File: src/rtl/seg_pkg.sv
// Shared definitions for the display arbiter: source count, FSM states and
// fixed source indices.
package seg_pkg;

  localparam int NUM_SRC   = 3;
  localparam int SRC_ALARM = 0;
  localparam int SRC_ONE   = 1;
  localparam int SRC_TWO   = 2;

  typedef enum logic [1:0] {
    ST_IDLE = 2'd0,
    ST_SHOW = 2'd1,
    ST_GAP  = 2'd2
  } state_e;

  // Converts a one-hot grant into the index the round-robin pointer stores.
  function automatic logic [1:0] onehot_to_idx(input logic [NUM_SRC-1:0] oh);
    logic [1:0] idx;
    idx = 2'd0;
    for (int i = 0; i < NUM_SRC; i++) begin
      if (oh[i]) idx = 2'(i);
    end
    return idx;
  endfunction

endpackage

File: src/rtl/seg_disp_arbiter_rr_pick.sv
// Combinational source picker: the alarm source always wins, otherwise
// sources 1 and 2 alternate starting after the last granted index.
module seg_rr_pick
  import seg_pkg::*;
(
  input  logic [NUM_SRC-1:0] req_i,
  input  logic [1:0]         ptr_i,
  output logic [NUM_SRC-1:0] gnt_o,
  output logic               valid_o
);

  always_comb begin
    gnt_o   = '0;
    valid_o = |req_i;
    if (req_i[SRC_ALARM]) begin
      gnt_o[SRC_ALARM] = 1'b1;
    end else if (ptr_i == 2'(SRC_ONE)) begin
      if (req_i[SRC_TWO])      gnt_o[SRC_TWO] = 1'b1;
      else if (req_i[SRC_ONE]) gnt_o[SRC_ONE] = 1'b1;
    end else begin
      if (req_i[SRC_ONE])      gnt_o[SRC_ONE] = 1'b1;
      else if (req_i[SRC_TWO]) gnt_o[SRC_TWO] = 1'b1;
    end
  end

endmodule

File: src/rtl/seg_disp_arbiter.sv
// Shares one 7-segment display between three sources: minimum dwell per
// owner, a blanking gap between owners, alarm preemption and optional blink.
module seg_disp_arbiter
  import seg_pkg::*;
#(
  parameter int unsigned HOLD_CYC  = 50_000_000,
  parameter int unsigned GAP_CYC   = 50_000,
  parameter int unsigned BLINK_CYC = 12_500_000
) (
  input  logic                sys_clk,
  input  logic                sys_rst,
  input  logic [NUM_SRC-1:0]  req,
  input  logic [15:0]         data0,
  input  logic [15:0]         data1,
  input  logic [15:0]         data2,
  input  logic [5:0]          point0,
  input  logic [5:0]          point1,
  input  logic [5:0]          point2,
  input  logic [NUM_SRC-1:0]  sign,
  input  logic [NUM_SRC-1:0]  blink,
  output logic [15:0]         disp_data,
  output logic [5:0]          disp_point,
  output logic                disp_sign,
  output logic                disp_seg_en,
  output logic [NUM_SRC-1:0]  grant
);

  localparam int HW = (HOLD_CYC  > 1) ? $clog2(HOLD_CYC)  : 1;
  localparam int GW = (GAP_CYC   > 1) ? $clog2(GAP_CYC)   : 1;
  localparam int BW = (BLINK_CYC > 1) ? $clog2(BLINK_CYC) : 1;

  state_e               state_q, state_d;
  logic [NUM_SRC-1:0]   grant_q, grant_d;
  logic [1:0]           ptr_q, ptr_d;
  logic [HW-1:0]        hold_q, hold_d;
  logic [GW-1:0]        gap_q, gap_d;
  logic [BW-1:0]        blink_q, blink_d;
  logic                 seg_en_q, seg_en_d;
  logic [15:0]          data_q, data_d;
  logic [5:0]           point_q, point_d;
  logic                 sign_q, sign_d;

  logic [NUM_SRC-1:0]   pick_gnt;
  logic                 pick_valid;
  logic                 owner_req, other_req, preempt, leave_show, take_grant;
  logic                 owner_blink;
  logic [15:0]          src_data;
  logic [5:0]           src_point;
  logic                 src_sign;

  seg_rr_pick u_pick (
    .req_i   (req),
    .ptr_i   (ptr_q),
    .gnt_o   (pick_gnt),
    .valid_o (pick_valid)
  );

  assign owner_req   = |(req & grant_q);
  assign other_req   = |(req & ~grant_q);
  assign preempt     = req[SRC_ALARM] & ~grant_q[SRC_ALARM];
  assign owner_blink = |(blink & grant_q);
  // Owner drop and preemption ignore the dwell counter.
  assign leave_show  = !owner_req || ((hold_q == '0) && other_req) || preempt;
  assign take_grant  = pick_valid &&
                       ((state_q == ST_IDLE) || ((state_q == ST_GAP) && (gap_q == '0)));

  always_comb begin
    src_data  = data0;
    src_point = point0;
    src_sign  = sign[SRC_ALARM];
    if (grant_q[SRC_ONE]) begin
      src_data  = data1;
      src_point = point1;
      src_sign  = sign[SRC_ONE];
    end else if (grant_q[SRC_TWO]) begin
      src_data  = data2;
      src_point = point2;
      src_sign  = sign[SRC_TWO];
    end
  end

  always_ff @(posedge sys_clk) begin
    if (sys_rst) begin
      state_q  <= ST_IDLE;
      grant_q  <= '0;
      ptr_q    <= 2'(SRC_TWO);
      hold_q   <= '0;
      gap_q    <= '0;
      blink_q  <= '0;
      seg_en_q <= 1'b0;
      data_q   <= '0;
      point_q  <= '0;
      sign_q   <= 1'b0;
    end else begin
      state_q  <= state_d;
      grant_q  <= grant_d;
      ptr_q    <= ptr_d;
      hold_q   <= hold_d;
      gap_q    <= gap_d;
      blink_q  <= blink_d;
      seg_en_q <= seg_en_d;
      data_q   <= data_d;
      point_q  <= point_d;
      sign_q   <= sign_d;
    end
  end

  always_comb begin
    state_d = state_q;
    case (state_q)
      ST_IDLE: if (pick_valid) state_d = ST_SHOW;
      ST_SHOW: if (leave_show) state_d = ST_GAP;
      ST_GAP:  if (gap_q == '0) state_d = pick_valid ? ST_SHOW : ST_IDLE;
      default: state_d = ST_IDLE;
    endcase
  end

  always_comb begin
    grant_d  = grant_q;
    ptr_d    = ptr_q;
    hold_d   = hold_q;
    gap_d    = gap_q;
    blink_d  = blink_q;
    seg_en_d = seg_en_q;
    data_d   = data_q;
    point_d  = point_q;
    sign_d   = sign_q;
    case (state_q)
      ST_SHOW: begin
        data_d  = src_data;
        point_d = src_point;
        sign_d  = src_sign;
        if (leave_show) begin
          grant_d  = '0;
          seg_en_d = 1'b0;
          gap_d    = GW'(GAP_CYC - 1);
        end else begin
          if (hold_q != '0) hold_d = hold_q - HW'(1);
          // Blink phase restarts whenever the owner's blink is off.
          if (owner_blink) begin
            if (blink_q == '0) begin
              seg_en_d = ~seg_en_q;
              blink_d  = BW'(BLINK_CYC - 1);
            end else begin
              blink_d  = blink_q - BW'(1);
            end
          end else begin
            seg_en_d = 1'b1;
            blink_d  = BW'(BLINK_CYC - 1);
          end
        end
      end
      ST_IDLE, ST_GAP: begin
        if (take_grant) begin
          grant_d  = pick_gnt;
          ptr_d    = onehot_to_idx(pick_gnt);
          hold_d   = HW'(HOLD_CYC - 1);
          blink_d  = BW'(BLINK_CYC - 1);
          seg_en_d = 1'b1;
        end else if ((state_q == ST_GAP) && (gap_q != '0)) begin
          gap_d = gap_q - GW'(1);
        end
      end
      default: begin
        grant_d  = '0;
        seg_en_d = 1'b0;
      end
    endcase
  end

  assign disp_data   = data_q;
  assign disp_point  = point_q;
  assign disp_sign   = sign_q;
  assign disp_seg_en = seg_en_q;
  assign grant       = grant_q;

endmodule

File: config.mk
export PLATFORM = asap7
export DESIGN_NAME = seg_disp_arbiter
export DESIGN_NICKNAME = d
export VERILOG_FILES = /design/src/rtl/seg_pkg.sv /design/src/rtl/seg_disp_arbiter_rr_pick.sv /design/src/rtl/seg_disp_arbiter.sv
export SDC_FILE = /design/constraint.sdc
export NUM_CORES = 1
export LEC_CHECK = 0
export BUFFER_PORTS_ARGS = -buffer_cell BUFx2_ASAP7_75t_R
export CAP_MARGIN = 40
export CORE_MARGIN = 2.5
export CORE_UTILIZATION = 53
export CORNER = TC
export DETAILED_ROUTE_END_ITERATION = 8
export PLACE_DENSITY = 0.79
export SYNTH_ARGS = -nofsm -noshare
export SYNTH_HDL_FRONTEND = slang
export SYNTH_HIERARCHICAL = 1
export SYNTH_MINIMUM_KEEP_SIZE = 0
export SYNTH_SLANG_ARGS = --single-unit
File: constraint.sdc
# times in ps, capacitances in fF
create_clock -name sys_clk -period 330 [get_ports sys_clk]
set_input_delay 16.5 -clock sys_clk [delete_from_list [all_inputs] [get_ports sys_clk]]
set_output_delay 16.5 -clock sys_clk [all_outputs]
set_load 0.5 [all_outputs]
; Yosys cells after proc, flatten, opt, wreduce, memory -nomap -nowiden
; Index checks and enable logic that the tools add are counted.
[totals]
ff_bits = 97
inputBits = 77
word_cells = 100
[op_classes]
addsub = 3
n_eq_ne = 12
mux = 41
bitwise = 7
reduce_logical = 27
[ops]
columns = operator, n
row1 = $mux W24, 4
row2 = $mux W16, 5
row3 = $mux W26, 3
row4 = $pmux W26 S2, 1
row5 = $pmux W24 S2, 1
row6 = $pmux W16 S2, 1
row7 = $logic_not A26 Y1, 1
row8 = $reduce_bool A26 Y1, 1
row9 = $sub A26 B1 Y26 const B, 1
row10 = $logic_not A24 Y1, 1
row11 = $sub A24 B1 Y24 const B, 1
row12 = $logic_not A16 Y1, 1
row13 = $reduce_bool A16 Y1, 1
row14 = $sub A16 B1 Y16 const B, 1
row15 = $ne A2 B2 Y1 const B, 7
row16 = $mux W1, 13
row17 = $mux W2, 6
row18 = $mux W6, 2
row19 = $reduce_or A3 Y1, 4
row20 = $and A3 B3 Y3, 3
row21 = $reduce_and A4 Y1, 2
row22 = $mux W3, 2
row23 = $pmux W2 S3, 1
row24 = $pmux W3 S2, 1
row25 = 16 further kinds, 26

; Longest topological paths before layout
; Gate-level depths: netlist (run 1).
[depth]
ltp_word = 8
ltp_mapped = 10
ltp_nobuf = 8

; Cells and area by module
; Netlist (run 1), hierarchy kept.
[by_module_without_submodules]
columns = mod, n_inst, cells_per_inst, area_each_um2, seq_area_each_um2
row1 = seg_disp_arbiter, 1, 718, 87.174, 28.285
row2 = seg_rr_pick, 1, 9, 0.714, 0.000

; Worst setup path before layout (run 1)
; No wires, ideal clock.
[synth_timing]
path_kind = register to register
startpoint = reg blink_q[8]
endpoint = reg blink_q[0]
setup_ps = 21.3
arrival_time_ps = 332.3
setup_slack_ps = -23.6
path_stages_with_launch = 9
n_path_buf = 2
period_less_slack_ps = 353.6
path_cell_list = DFFHQNx1 > AND4x1 > AND5x1 > AOI211x1 > AND3x1 > BUFx2 > BUFx3 > AO21x1 > AOI21x1
[synth_between]
elab_chain_cells = 5
[synth_lines]
columns = item, line
row1 = "start, declared", seg_disp_arbiter.sv:37  ; logic [BW-1:0] blink_q, blink_d;
row2 = "start signal, assigned", seg_disp_arbiter.sv:100  ; blink_q <= blink_d;
row3 = $logic_not A24 Y1, seg_disp_arbiter.sv:141  ; if (blink_q == '0) begin
row4 = $mux W24, seg_disp_arbiter.sv:141
row5 = $mux W24, seg_disp_arbiter.sv:140  ; if (owner_blink) begin
row6 = $mux W24, seg_disp_arbiter.sv:133  ; if (leave_show) begin
row7 = $pmux W24 S2, seg_disp_arbiter.sv:128  ; case (state_q)
; No other way between the ends. The select of a mux whose other input is x is not followed.
; A chain may end at the register's enable or synchronous reset.

; Worst setup path after layout (run 1)
[layout_timing]
startpoint = reg hold_q[3]
endpoint = reg hold_q[23]
[layout_between]
elab_chain_cells = 6
word_cells_on_any_way = 12
cone_classes = add/sub (1) / eq/ne (2) / mux (3) / reduce/logical (6)
[layout_lines]
columns = item, line
row1 = "start, declared", seg_disp_arbiter.sv:35  ; logic [HW-1:0] hold_q, hold_d;
row2 = "start signal, assigned", seg_disp_arbiter.sv:98  ; hold_q <= hold_d;
row3 = "parallel branches: the longest is 6 deep, another holds $sub A26 B1 Y26", -
; Parallel ways; which one is timed is not known. The select of a mux whose other input is x is not followed.

==> results.py, run 1 <==
metrics = {
    "floorplanning": {
        "io_pins": 104,
        "die_y_um": 17.9,
        "die_area_um2": 320,
        "num_rows": 46,
        "core_area_um2": 159,
        "dieWidth_um": 17.9,
        "initial_core_util_pct": 55.3,
    },
    "synthesis": {
        "ys_types": 37,
        "synthTopCellsByArea": "DFFHQNx1, AND2x2, AO21x1",
        "yosysMostFrequentCell": "AND2x2",
        "syn_inst": 727,
        "yosysWarnings": 33,
        "synth_flop_cell": "DFFHQNx1",
        "synth_area_leader_cell": "DFFHQNx1",
        "yosysTopAreaCellShare_pct": 32.2,
        "ys_ff_latch": 97,
        "synth_nets": 804,
        "async_flop_share_pct": 0,
        "synth_common_cells": "AND2x2, DFFHQNx1, INVx1",
        "syn-cell-area_um2": 87.9,
        "avgSynthCellArea_um2": 0.121,
        "synth_seq_area_share_pct": 32.2,
    },
    "clock_tree": {
        "ctsRootBufferMaster": "BUFx4",
        "clockBufferDepth": 2,
        "clkLatencyLatePin_ps": 67,
        "cts.sinks": 97,
        "cts_tree": "built",
        "cts_buffers": 9,
        "clk_pin_slew_worst_paths_ps": 28,
        "htreeDepth": 3,
    },
    "critical_path": {
        "r2r-end": "hold_q[23]$_SDFFE_PP0P_",
        "max_stage_delay_ps": 62,
        "cp.required_ps": 385,
        "critPathArrivalTime_ps": 377,
        "crit_top_cell": "AO21x1",
        "worstPathCellList": "AND5x2 -> BUFx3 -> AND5x1 -> AND4x1 -> AO21x1 -> AO21x1 -> AND3x1",
        "setup.worst_path.start_class": "register",
        "reg2reg_from": "hold_q[3]$_SDFFE_PP0P_",
        "worstRegToRegCells": 7,
        "cp_slowest_cell": "DFFHQNx1",
        "crit_type": "register to register",
        "cp_top_family": "simple AND/OR/NAND/NOR gates",
        "critical_path_buf_inv_count": 1,
        "end_kind": "register",
        "regToRegSetupSlack_ps": 8,
        "worst-path-max-fanout": 6,
    },
    "sta": {
        "setup_viol": 0,
        "rsz0062_at_grt": "false",
        "tightest_slew_ps": 106,
        "fin_crit_sh_pct": 97.5,
        "hold_violations": 0,
        "fmax_mhz": 3110,
        "drv_slew": 0,
        "setup_tns_ps": 0,
        "setup_ws_ps": 8.40,
        "finClkSkew_ps": 5.12,
        "holdWs_ps": 6.47,
        "period_needed_ps": 322,
        "timing.slew.headroom_pct": 67.0,
    },
    "global_routing": {
        "track_usage_pct": 7.61,
        "grt_max_degree": 34,
        "grt_pass1_vias": 6794,
        "overflow": 0,
        "grt_pass1_wl_um": 3250,
    },
    "routing": {
        "final_antenna_net_count": 0,
        "vias_per_cell": 7.35,
        "routedWlPerCell_um": 2.11,
        "wl_m3_um": 1050,
        "m2Wirelength_um": 679,
        "m4WireLength_um": 141,
        "drtIter0Drc": 167,
        "drc": 0,
        "vias": 7104,
        "first_pass_iters": 4,
        "wl_um": 2040,
    },
    "pwr": {
        "vdd_drop_max_uv": 5460,
        "powerDensity_nw_per_um2": 21400,
        "p_leak_nw": 90.6,
    },
    "layout": {
        "layout-drive-gt1-share_pct": 43.3,
        "final_nets": 947,
        "final_cells": 967,
        "diodes": 0,
        "area_growth_pct": 18.0,
    },
    "min_path": {
        "min_to": "grant[1]$_SDFFE_PP0P_",
        "holdPathStages": 5,
        "min_from": "req[1]",
        "hold_class": "input pin to register",
    },
    "place": {
        "dp_hpwl_um": 1580,
        "dp_cells": 946,
        "port_buffers": 103,
        "dp_slack_ps": -3.04,
        "gp_congestion": 0.549,
    },
    "outcome": {
        "status": "finished, final reports clean",
    },
    "job": {
        "maxCapViolCount": 0,
    },
}
registers in the layout, summed over array words and instances (netlist names):
register,flops
disp_seg_en,1
ptr_q,2
grant,3
gap_q,16
hold_q,26
state_q,2
disp_point,6
disp_data,16
blink_q,24
disp_sign,1
worst register-to-register path, stage delays in order (launching register included):
cell and delay, ps:
DFFHQNx1 62, AND5x2 47, BUFx3 26, AND5x1 58
AND4x1 50, AO21x1 25, AO21x1 18, AND3x1 24
cell families (layout without fill, tap and decap cells):
kind of cell	Yosys count	in the layout	share of synthesized area (%)
AOI/OAI and AO/OA	207	207	28.1
xor gates and xnor gates	1	1	0.182
buffers and inverters	120	268	7.83
DFF	97	97	32.2
and+or+nand+nor	302	302	31.7
worst max path at each step:
stage                            start                 endpoint  depth (start not counted)
4_1_cts        hold_q[12]$_SDFFE_PP0P_  blink_q[2]$_SDFFE_PP0P_                          9
2_1_floorplan  hold_q[13]$_SDFFE_PP0P_   hold_q[4]$_SDFFE_PP0P_                          8
5_1_grt          grant[1]$_SDFFE_PP0P_  blink_q[7]$_SDFFE_PP0P_                          7
3_3_place_gp   hold_q[12]$_SDFFE_PP0P_  hold_q[11]$_SDFFE_PP0P_                          6
6_report        hold_q[3]$_SDFFE_PP0P_  hold_q[23]$_SDFFE_PP0P_                          7
3_5_place_dp   hold_q[12]$_SDFFE_PP0P_   hold_q[2]$_SDFFE_PP0P_                          7
per-layer routing:
| layer | GRT usage, % | vias up | share of wire (%) |
|---|---|---|---|
| M3 | 16.0 | 379 | 52 |
| M4 | 2.10 | 111 | 6.9 |
| M6 | 0 | 0 | 0 |
| M5 | 4.05 | 0 | 8.2 |
| M7 | 0 | - | 0 |
| M1 | - | 2861 | - |
| M2 | 14.7 | 3753 | 33 |
cell usage in the layout, fill, tap and decap left out, drive strengths merged, types with 20 or more instances in the layout:
cell    instances
NOR2           21
AND3           56
AND4           20
NAND2          32
OA21           22
DFFHQN         97
AND2           99
AOI21          21
OR3            39
BUF           197
INV            71
OA211          33
AO21           67
report_power, final:
part           internal, mW  total, mW  leakage [nW]  switching [mW]
registers             0.581      0.680          21.8          0.0990
logic                 0.654       1.33          66.4           0.673
clock network         0.104      0.217          2.40           0.113
total                  1.34       2.22          90.6           0.885
what timing repair did:
action                                 4_1_cts  5_1_grt
pin swaps                                    0        0
hold buffers                                 2        0
endpoints found under the hold margin        5        0
resized for setup                            0        3
setup endpoints to repair                   10       29
setup buffers                                1        2
layout make-up:
cell class              count  area [um^2]
clock buffers              16         1.91
fillers                   808         55.2
inverters                  71         3.15
multi-input cells         510         53.1
flip-flops and latches     97         28.3
well taps                  92         2.68
repair buffers            181         14.6
metrics by stage:
step / utilization [%] / power (mW) / instance area, um^2
5_1_grt: 65.3 / 2.30 / 104
4_1_cts: 65.0 / 2.21 / 103
2_1_floorplan: - / 1.68 / 88.4
3_5_place_dp: 63.6 / 1.99 / 101
3_3_place_gp: 63.6 / 1.96 / 101
6_report: 65.3 / 2.22 / 104
(Power assumes the default switching activity.)
==> run 2, diff against run 1 <==
ABC_AREA = 1   (was default)
CORE_ASPECT_RATIO = 1.1   (was default)
CORE_UTILIZATION = 41   (was 53)
PLACE_DENSITY = default   (was 0.79)
==> results.py, run 2 <==
metrics = {
    "place": {
        "gp_congestion": 0.541,
        "port_buffers": 103,
        "dp_hpwl_um": 1620,
        "placed_area_um2": 107,
        "dp_cells": 1020,
        "dp_slack_ps": 0.997,
    },
    "synthesis": {
        "ys_ff_latch": 97,
        "synthTopCellsByArea": "DFFHQNx1, OA21x2, AOI21x1",
        "ys_types": 31,
        "synth_seq_area_share_pct": 30.7,
        "yosysWarnings": 33,
        "yosysTopAreaCellShare_pct": 30.7,
        "synth_nets": 847,
        "syn-cell-area_um2": 92.3,
        "synth_area_leader_cell": "DFFHQNx1",
        "avgSynthCellArea_um2": 0.120,
        "yosysMostFrequentCell": "OA21x2",
        "synth_flop_cell": "DFFHQNx1",
        "syn_inst": 770,
        "synth_common_cells": "OA21x2, DFFHQNx1, NAND2x1",
        "async_flop_share_pct": 0,
    },
    "floorplanning": {
        "core_area_um2": 219,
        "die_area_um2": 400,
        "io_pins": 104,
        "num_rows": 57,
        "die_y_um": 20.7,
        "initial_core_util_pct": 42.1,
        "dieWidth_um": 19.3,
    },
    "critical_path": {
        "max_stage_delay_ps": 65,
        "end_kind": "register",
        "regToRegSetupSlack_ps": 11,
        "cp_slowest_cell": "DFFHQNx1",
        "setup.worst_path.start_class": "register",
        "worst-path-max-fanout": 9,
        "critPathArrivalTime_ps": 369,
        "crit_type": "register to register",
        "crit_top_cell": "NAND2x1",
        "cp.required_ps": 380,
        "worstPathCellList": "NAND2x1 -> NOR2x1 -> NAND2x1 -> NOR2x1 -> NAND2x1 -> OAI21x1 -> BUFx3 -> OAI21x1 -> BUFx6f -> BUFx6f -> NOR2x2 -> AOI211x1",
    },
    "pwr": {
        "p_leak_nw": 104,
        "powerDensity_nw_per_um2": 19000,
        "vdd_drop_max_uv": 6180,
    },
    "sta": {
        "fin_crit_sh_pct": 96.6,
        "rsz0062_at_grt": "false",
        "fmax_mhz": 3140,
        "finClkSkew_ps": 5.25,
        "timing.slew.headroom_pct": 18.7,
        "setup_viol": 0,
        "hold_violations": 0,
        "setup_ws_ps": 11.2,
        "tightest_slew_ps": 260,
        "period_needed_ps": 319,
        "drv_slew": 0,
    },
    "layout": {
        "final_cells": 1105,
        "area_growth_pct": 25.3,
        "final_common_cell": "BUFx2",
        "seq_area_um2": 28.3,
        "layout-drive-gt1-share_pct": 44.7,
        "top_register": "hold_q",
        "design_area_um2": 116,
        "multi_input_area_um2": 58.2,
        "nFillCells": 1240,
        "reg_top3": "hold_q: 26 flops, blink_q: 24 flops",
        "most-common-layout-cells": "BUFx2, OA21x2, DFFHQNx1",
        "final_nets": 1064,
        "largest_reg_flops": 26,
        "diodes": 0,
    },
    "routing": {
        "wl_um": 2170,
        "drc": 0,
        "final_antenna_net_count": 0,
        "first_pass_iters": 4,
        "routedWlPerCell_um": 1.96,
        "vias_per_cell": 6.55,
        "vias": 7236,
        "drtIter0Drc": 102,
    },
    "global_routing": {
        "grt_max_degree": 65,
        "overflow": 0,
        "grt_pass1_vias": 6980,
        "grt_pass1_wl_um": 3380,
        "track_usage_pct": 6.44,
    },
    "clock_tree": {
        "cts_tree": "built",
        "clockBufferDepth": 2,
        "cts.sinks": 97,
        "cts_buffers": 9,
        "ctsRootBufferMaster": "BUFx4",
        "htreeDepth": 3,
        "clkLatencyLatePin_ps": 68,
        "clk_pin_slew_worst_paths_ps": 29,
    },
    "outcome": {
        "status": "finished, final reports clean",
    },
    "job": {
        "maxCapViolCount": 0,
    },
    "min_path": {
        "hold_class": "input pin to register",
    },
}
run 2: cell count changes in the layout (fill, tap and decap cells not counted), sizes merged, moves of 33 or more:
| cell | change |
|---|---|
| NAND2 | +65 |
| OA211 | -33 |
| OA21 | +83 |
| AND2 | -78 |
| BUF | +54 |
| AOI21 | +45 |
| NOR2 | +54 |
| AND3 | -42 |
run 2: report_power, final:
group          total (mW)  leakage [nW]  switching (mW)  internal [mW]
logic                1.36          79.7           0.717          0.645
registers           0.596          21.8          0.0713          0.525
clock network       0.237          2.81           0.121          0.116
total                2.20           104           0.909           1.29
run 2: cell families after synthesis:
kind of cell | count (synthesis) | share of synthesized area [%]
DFF | 97 | 30.7
xor gates and xnor gates | 21 | 3.65
and+or+nand+nor | 244 | 25.7
buffers and inverters | 125 | 7.57
AOI/OAI and AO/OA | 283 | 32.4
run 2: area by class of cell:
| class | instances | area share (%) |
|---|---|---|
| repair buffers | 239 | 17.0 |
| well taps | 114 | 2.87 |
| clock inverters | 3 | 0.189 |
| clock buffers | 12 | 1.61 |
| flip-flops and latches | 97 | 24.5 |
| inverters | 91 | 3.54 |
| multi-input cells | 549 | 50.3 |
run 2: layer usage:
layer / up-vias / routed length (um) / global-route usage [%]
M1: 2968 / - / -
M2: 3899 / 863 / 14.2
M3: 294 / 1070 / 13.2
M4: 75 / 137 / 1.27
M5: 0 / 101 / 2.42
M6: 0 / 0 / 0
M7: - / 0 / 0
run 2: what timing repair did:
action	4_1_cts	5_1_grt
hold buffers	49	0
setup buffers	1	17
resized for setup	3	12
hold endpoints to repair	26	0
gates cloned	1	2
pin swaps	2	16
setup endpoints to repair	19	52
run 2: critical path: cells and delay by family (launching register included):
family / cells / cell delay [ps]
DFF: 1 / 65
buffers and inverters: 3 / 77
AOI/OAI and AO/OA: 3 / 48
and+or+nand+nor: 6 / 108
run 2: per-stage QoR:
| stage | hold WS (ps) | utilization, % | power, mW | setup TNS [ps] |
|---|---|---|---|---|
| 4_1_cts | 0.527 | 51.7 | 2.14 | -2.69 |
| 5_1_grt | 0.0538 | 52.7 | 2.28 | 0 |
| 3_3_place_gp | 61.9 | 49.0 | 1.86 | 0 |
| 6_report | 1.52 | 52.7 | 2.20 | 0 |
| 3_5_place_dp | 62.1 | 49.0 | 1.87 | 0 |
| 2_1_floorplan | 40.4 | - | 1.61 | -684 |
run 2: path summary, 6_finish.rpt:
kind | startpoint | to | depth (start not counted)
worst max-delay path | hold_q[18]$_SDFFE_PP0P_ | blink_q[2]$_SDFFE_PP0P_ | 12
worst max register to register | hold_q[18]$_SDFFE_PP0P_ | blink_q[2]$_SDFFE_PP0P_ | 12
worst min register to register | blink_q[17]$_SDFFE_PP0P_ | blink_q[17]$_SDFFE_PP0P_ | 2
worst min-delay path | sys_rst | gap_q[8]$_SDFFE_PP0P_ | 3
==> run 3, diff against run 2 <==
MAX_ROUTING_LAYER = M5   (was default)
==> results.py, run 3 (synthesis gave the netlist of run 2 again) <==
metrics = {
    "sta": {
        "fmax_mhz": 3070,
        "finClkSkew_ps": 7.03,
        "rsz0062_at_grt": "true",
        "holdWs_ps": 5.26,
        "period_needed_ps": 325,
        "fin_crit_sh_pct": 98.6,
        "tightest_slew_ps": 173,
        "drv_slew": 0,
        "hold_violations": 0,
        "timing.slew.headroom_pct": 46.0,
        "setup_viol": 0,
    },
    "clock_tree": {
        "cts_tree": "built",
        "clk_pin_slew_worst_paths_ps": 32,
        "clkLatencyLatePin_ps": 69,
        "cts.sinks": 97,
        "htreeDepth": 3,
        "ctsRootBufferMaster": "BUFx4",
        "clockBufferDepth": 2,
        "cts_buffers": 9,
    },
    "place": {
        "port_buffers": 103,
        "dp_hpwl_um": 1620,
        "dp_cells": 1020,
        "gp_congestion": 0.587,
    },
    "critical_path": {
        "max_stage_delay_ps": 65,
        "reg2reg_from": "hold_q[18]$_SDFFE_PP0P_",
        "cp_top_family": "simple AND/OR/NAND/NOR gates",
        "regToRegSetupSlack_ps": 5,
        "critPathArrivalTime_ps": 376,
        "worstRegToRegCells": 12,
        "setup.worst_path.start_class": "register",
        "worstPathCellList": "NAND2x1 -> NOR2x1 -> NAND2x1 -> NOR2x1 -> NAND2x1 -> OAI21x1 -> BUFx3 -> OAI21x1 -> BUFx6f -> BUFx10 -> OAI21x1 -> AOI21x1",
        "worst-path-max-fanout": 6,
        "crit_type": "register to register",
        "cp_slowest_cell": "DFFHQNx1",
        "cp.required_ps": 381,
        "end_kind": "register",
        "r2r-end": "blink_q[15]$_SDFFE_PP0P_",
        "critical_path_buf_inv_count": 3,
    },
    "min_path": {
        "min_to": "disp_data[10]$_SDFFE_PP0P_",
        "hold_class": "input pin to register",
        "min_from": "data0[10]",
        "holdPathStages": 4,
    },
    "layout": {
        "largest_reg_flops": 26,
        "reg_top3": "hold_q: 26 flops, blink_q: 24 flops",
        "layout-drive-gt1-share_pct": 44.7,
        "final_common_cell": "BUFx2",
        "final_nets": 1061,
        "most-common-layout-cells": "BUFx2, OA21x2, DFFHQNx1",
        "top_register": "hold_q",
        "final_cells": 1103,
        "area_growth_pct": 25.5,
        "diodes": 0,
    },
    "global_routing": {
        "m4_usage_pct": 1.16,
        "grt_use_m3_pct": 13.2,
        "overflow": 0,
        "busiest_layer": "M2",
        "grt_use_m2_pct": 14.4,
        "grt_pass1_vias": 6998,
        "grt_pass1_wl_um": 3420,
        "grt_max_degree": 65,
        "track_usage_pct": 8.46,
    },
    "floorplanning": {
        "core_area_um2": 219,
        "die_y_um": 20.7,
        "dieWidth_um": 19.3,
        "initial_core_util_pct": 42.1,
        "io_pins": 104,
        "die_area_um2": 400,
        "num_rows": 57,
    },
    "routing": {
        "final_antenna_net_count": 0,
        "drtIter0Drc": 64,
        "vias_per_cell": 6.49,
        "vias": 7159,
        "m2Wirelength_um": 864,
        "m4WireLength_um": 123,
        "wl_um": 2160,
        "wl_m3_um": 1060,
        "routedWlPerCell_um": 1.96,
        "drc": 0,
        "first_pass_iters": 4,
    },
    "pwr": {
        "p_leak_nw": 104,
        "vdd_drop_max_uv": 6180,
        "powerDensity_nw_per_um2": 19100,
    },
    "outcome": {
        "status": "finished, final reports clean",
    },
    "job": {
        "maxCapViolCount": 0,
    },
}
run 3: cell types whose count changed in the layout (fill, tap and decap cells not counted), sizes merged:
cell	previous run	this run
BUF	251	250
INV	94	93
run 3: how the worst max path moves through the flow:
stage / start / endpoint / depth (start not counted)
floorplan: hold_q[0]$_SDFFE_PP0P_ / blink_q[3]$_SDFFE_PP0P_ / 10
global placement: gap_q[0]$_SDFFE_PP0P_ / hold_q[3]$_SDFFE_PP0P_ / 12
detailed placement: gap_q[0]$_SDFFE_PP0P_ / hold_q[7]$_SDFFE_PP0P_ / 12
CTS: hold_q[18]$_SDFFE_PP0P_ / hold_q[8]$_SDFFE_PP0P_ / 12
global route: hold_q[18]$_SDFFE_PP0P_ / blink_q[9]$_SDFFE_PP0P_ / 13
finish: hold_q[18]$_SDFFE_PP0P_ / blink_q[15]$_SDFFE_PP0P_ / 12
run 3: per-layer routing:
metal | share of wire [%] | up-vias
M1 | - | 2963
M2 | 40 | 3842
M3 | 49 | 283
M4 | 5.7 | 71
M5 | 5.1 | 0
M6 | 0 | 0
M7 | 0 | -
run 3: final cells by class:
| cell class | instances | area (um^2) |
|---|---|---|
| Clock inverter | 2 | 0.146 |
| Tap cell | 114 | 3.32 |
| Sequential cell | 97 | 28.3 |
| Clock buffer | 14 | 2.14 |
| Multi-Input combinational cell | 549 | 58.3 |
| Fill cell | 1192 | 104 |
| Inverter | 91 | 4.10 |
| Timing Repair Buffer | 236 | 19.5 |
run 3: what timing repair did:
item | CTS | global route
gates cloned | 3 | 0
setup endpoints to repair | 21 | 53
setup buffers | 6 | 7
hold buffers | 51 | 0
endpoints found under the hold margin | 26 | 0
pin swaps | 2 | 16
gates resized for setup | 5 | 15
run 3: worst min-delay path: stages:
cell,delay (ps)
BUFx2,15
OA21x2,22
OA21x2,22
BUFx2,17
run 3: stage by stage:
| step | TNS, ps | util (%) | worst slack (ps) | total power [mW] | area [um^2] |
|---|---|---|---|---|---|
| finish | 0 | 52.8 | 4.76 | 2.21 | 116 |
| global route | -130 | 52.8 | -7.91 | 2.30 | 116 |
| CTS | 0 | 52.2 | 2.83 | 2.18 | 114 |
| detailed placement | 0 | 49.0 | 1.20 | 1.87 | 107 |
| global placement | 0 | 49.0 | 3.01 | 1.86 | 107 |
| floorplan | -684 | - | -21.6 | 1.61 | 93.2 |
run 3: report_power, final:
group          switching (mW)  internal (mW)
Combinational           0.715          0.646
Clock                   0.123          0.130
Sequential             0.0714          0.525
Total                   0.909           1.30
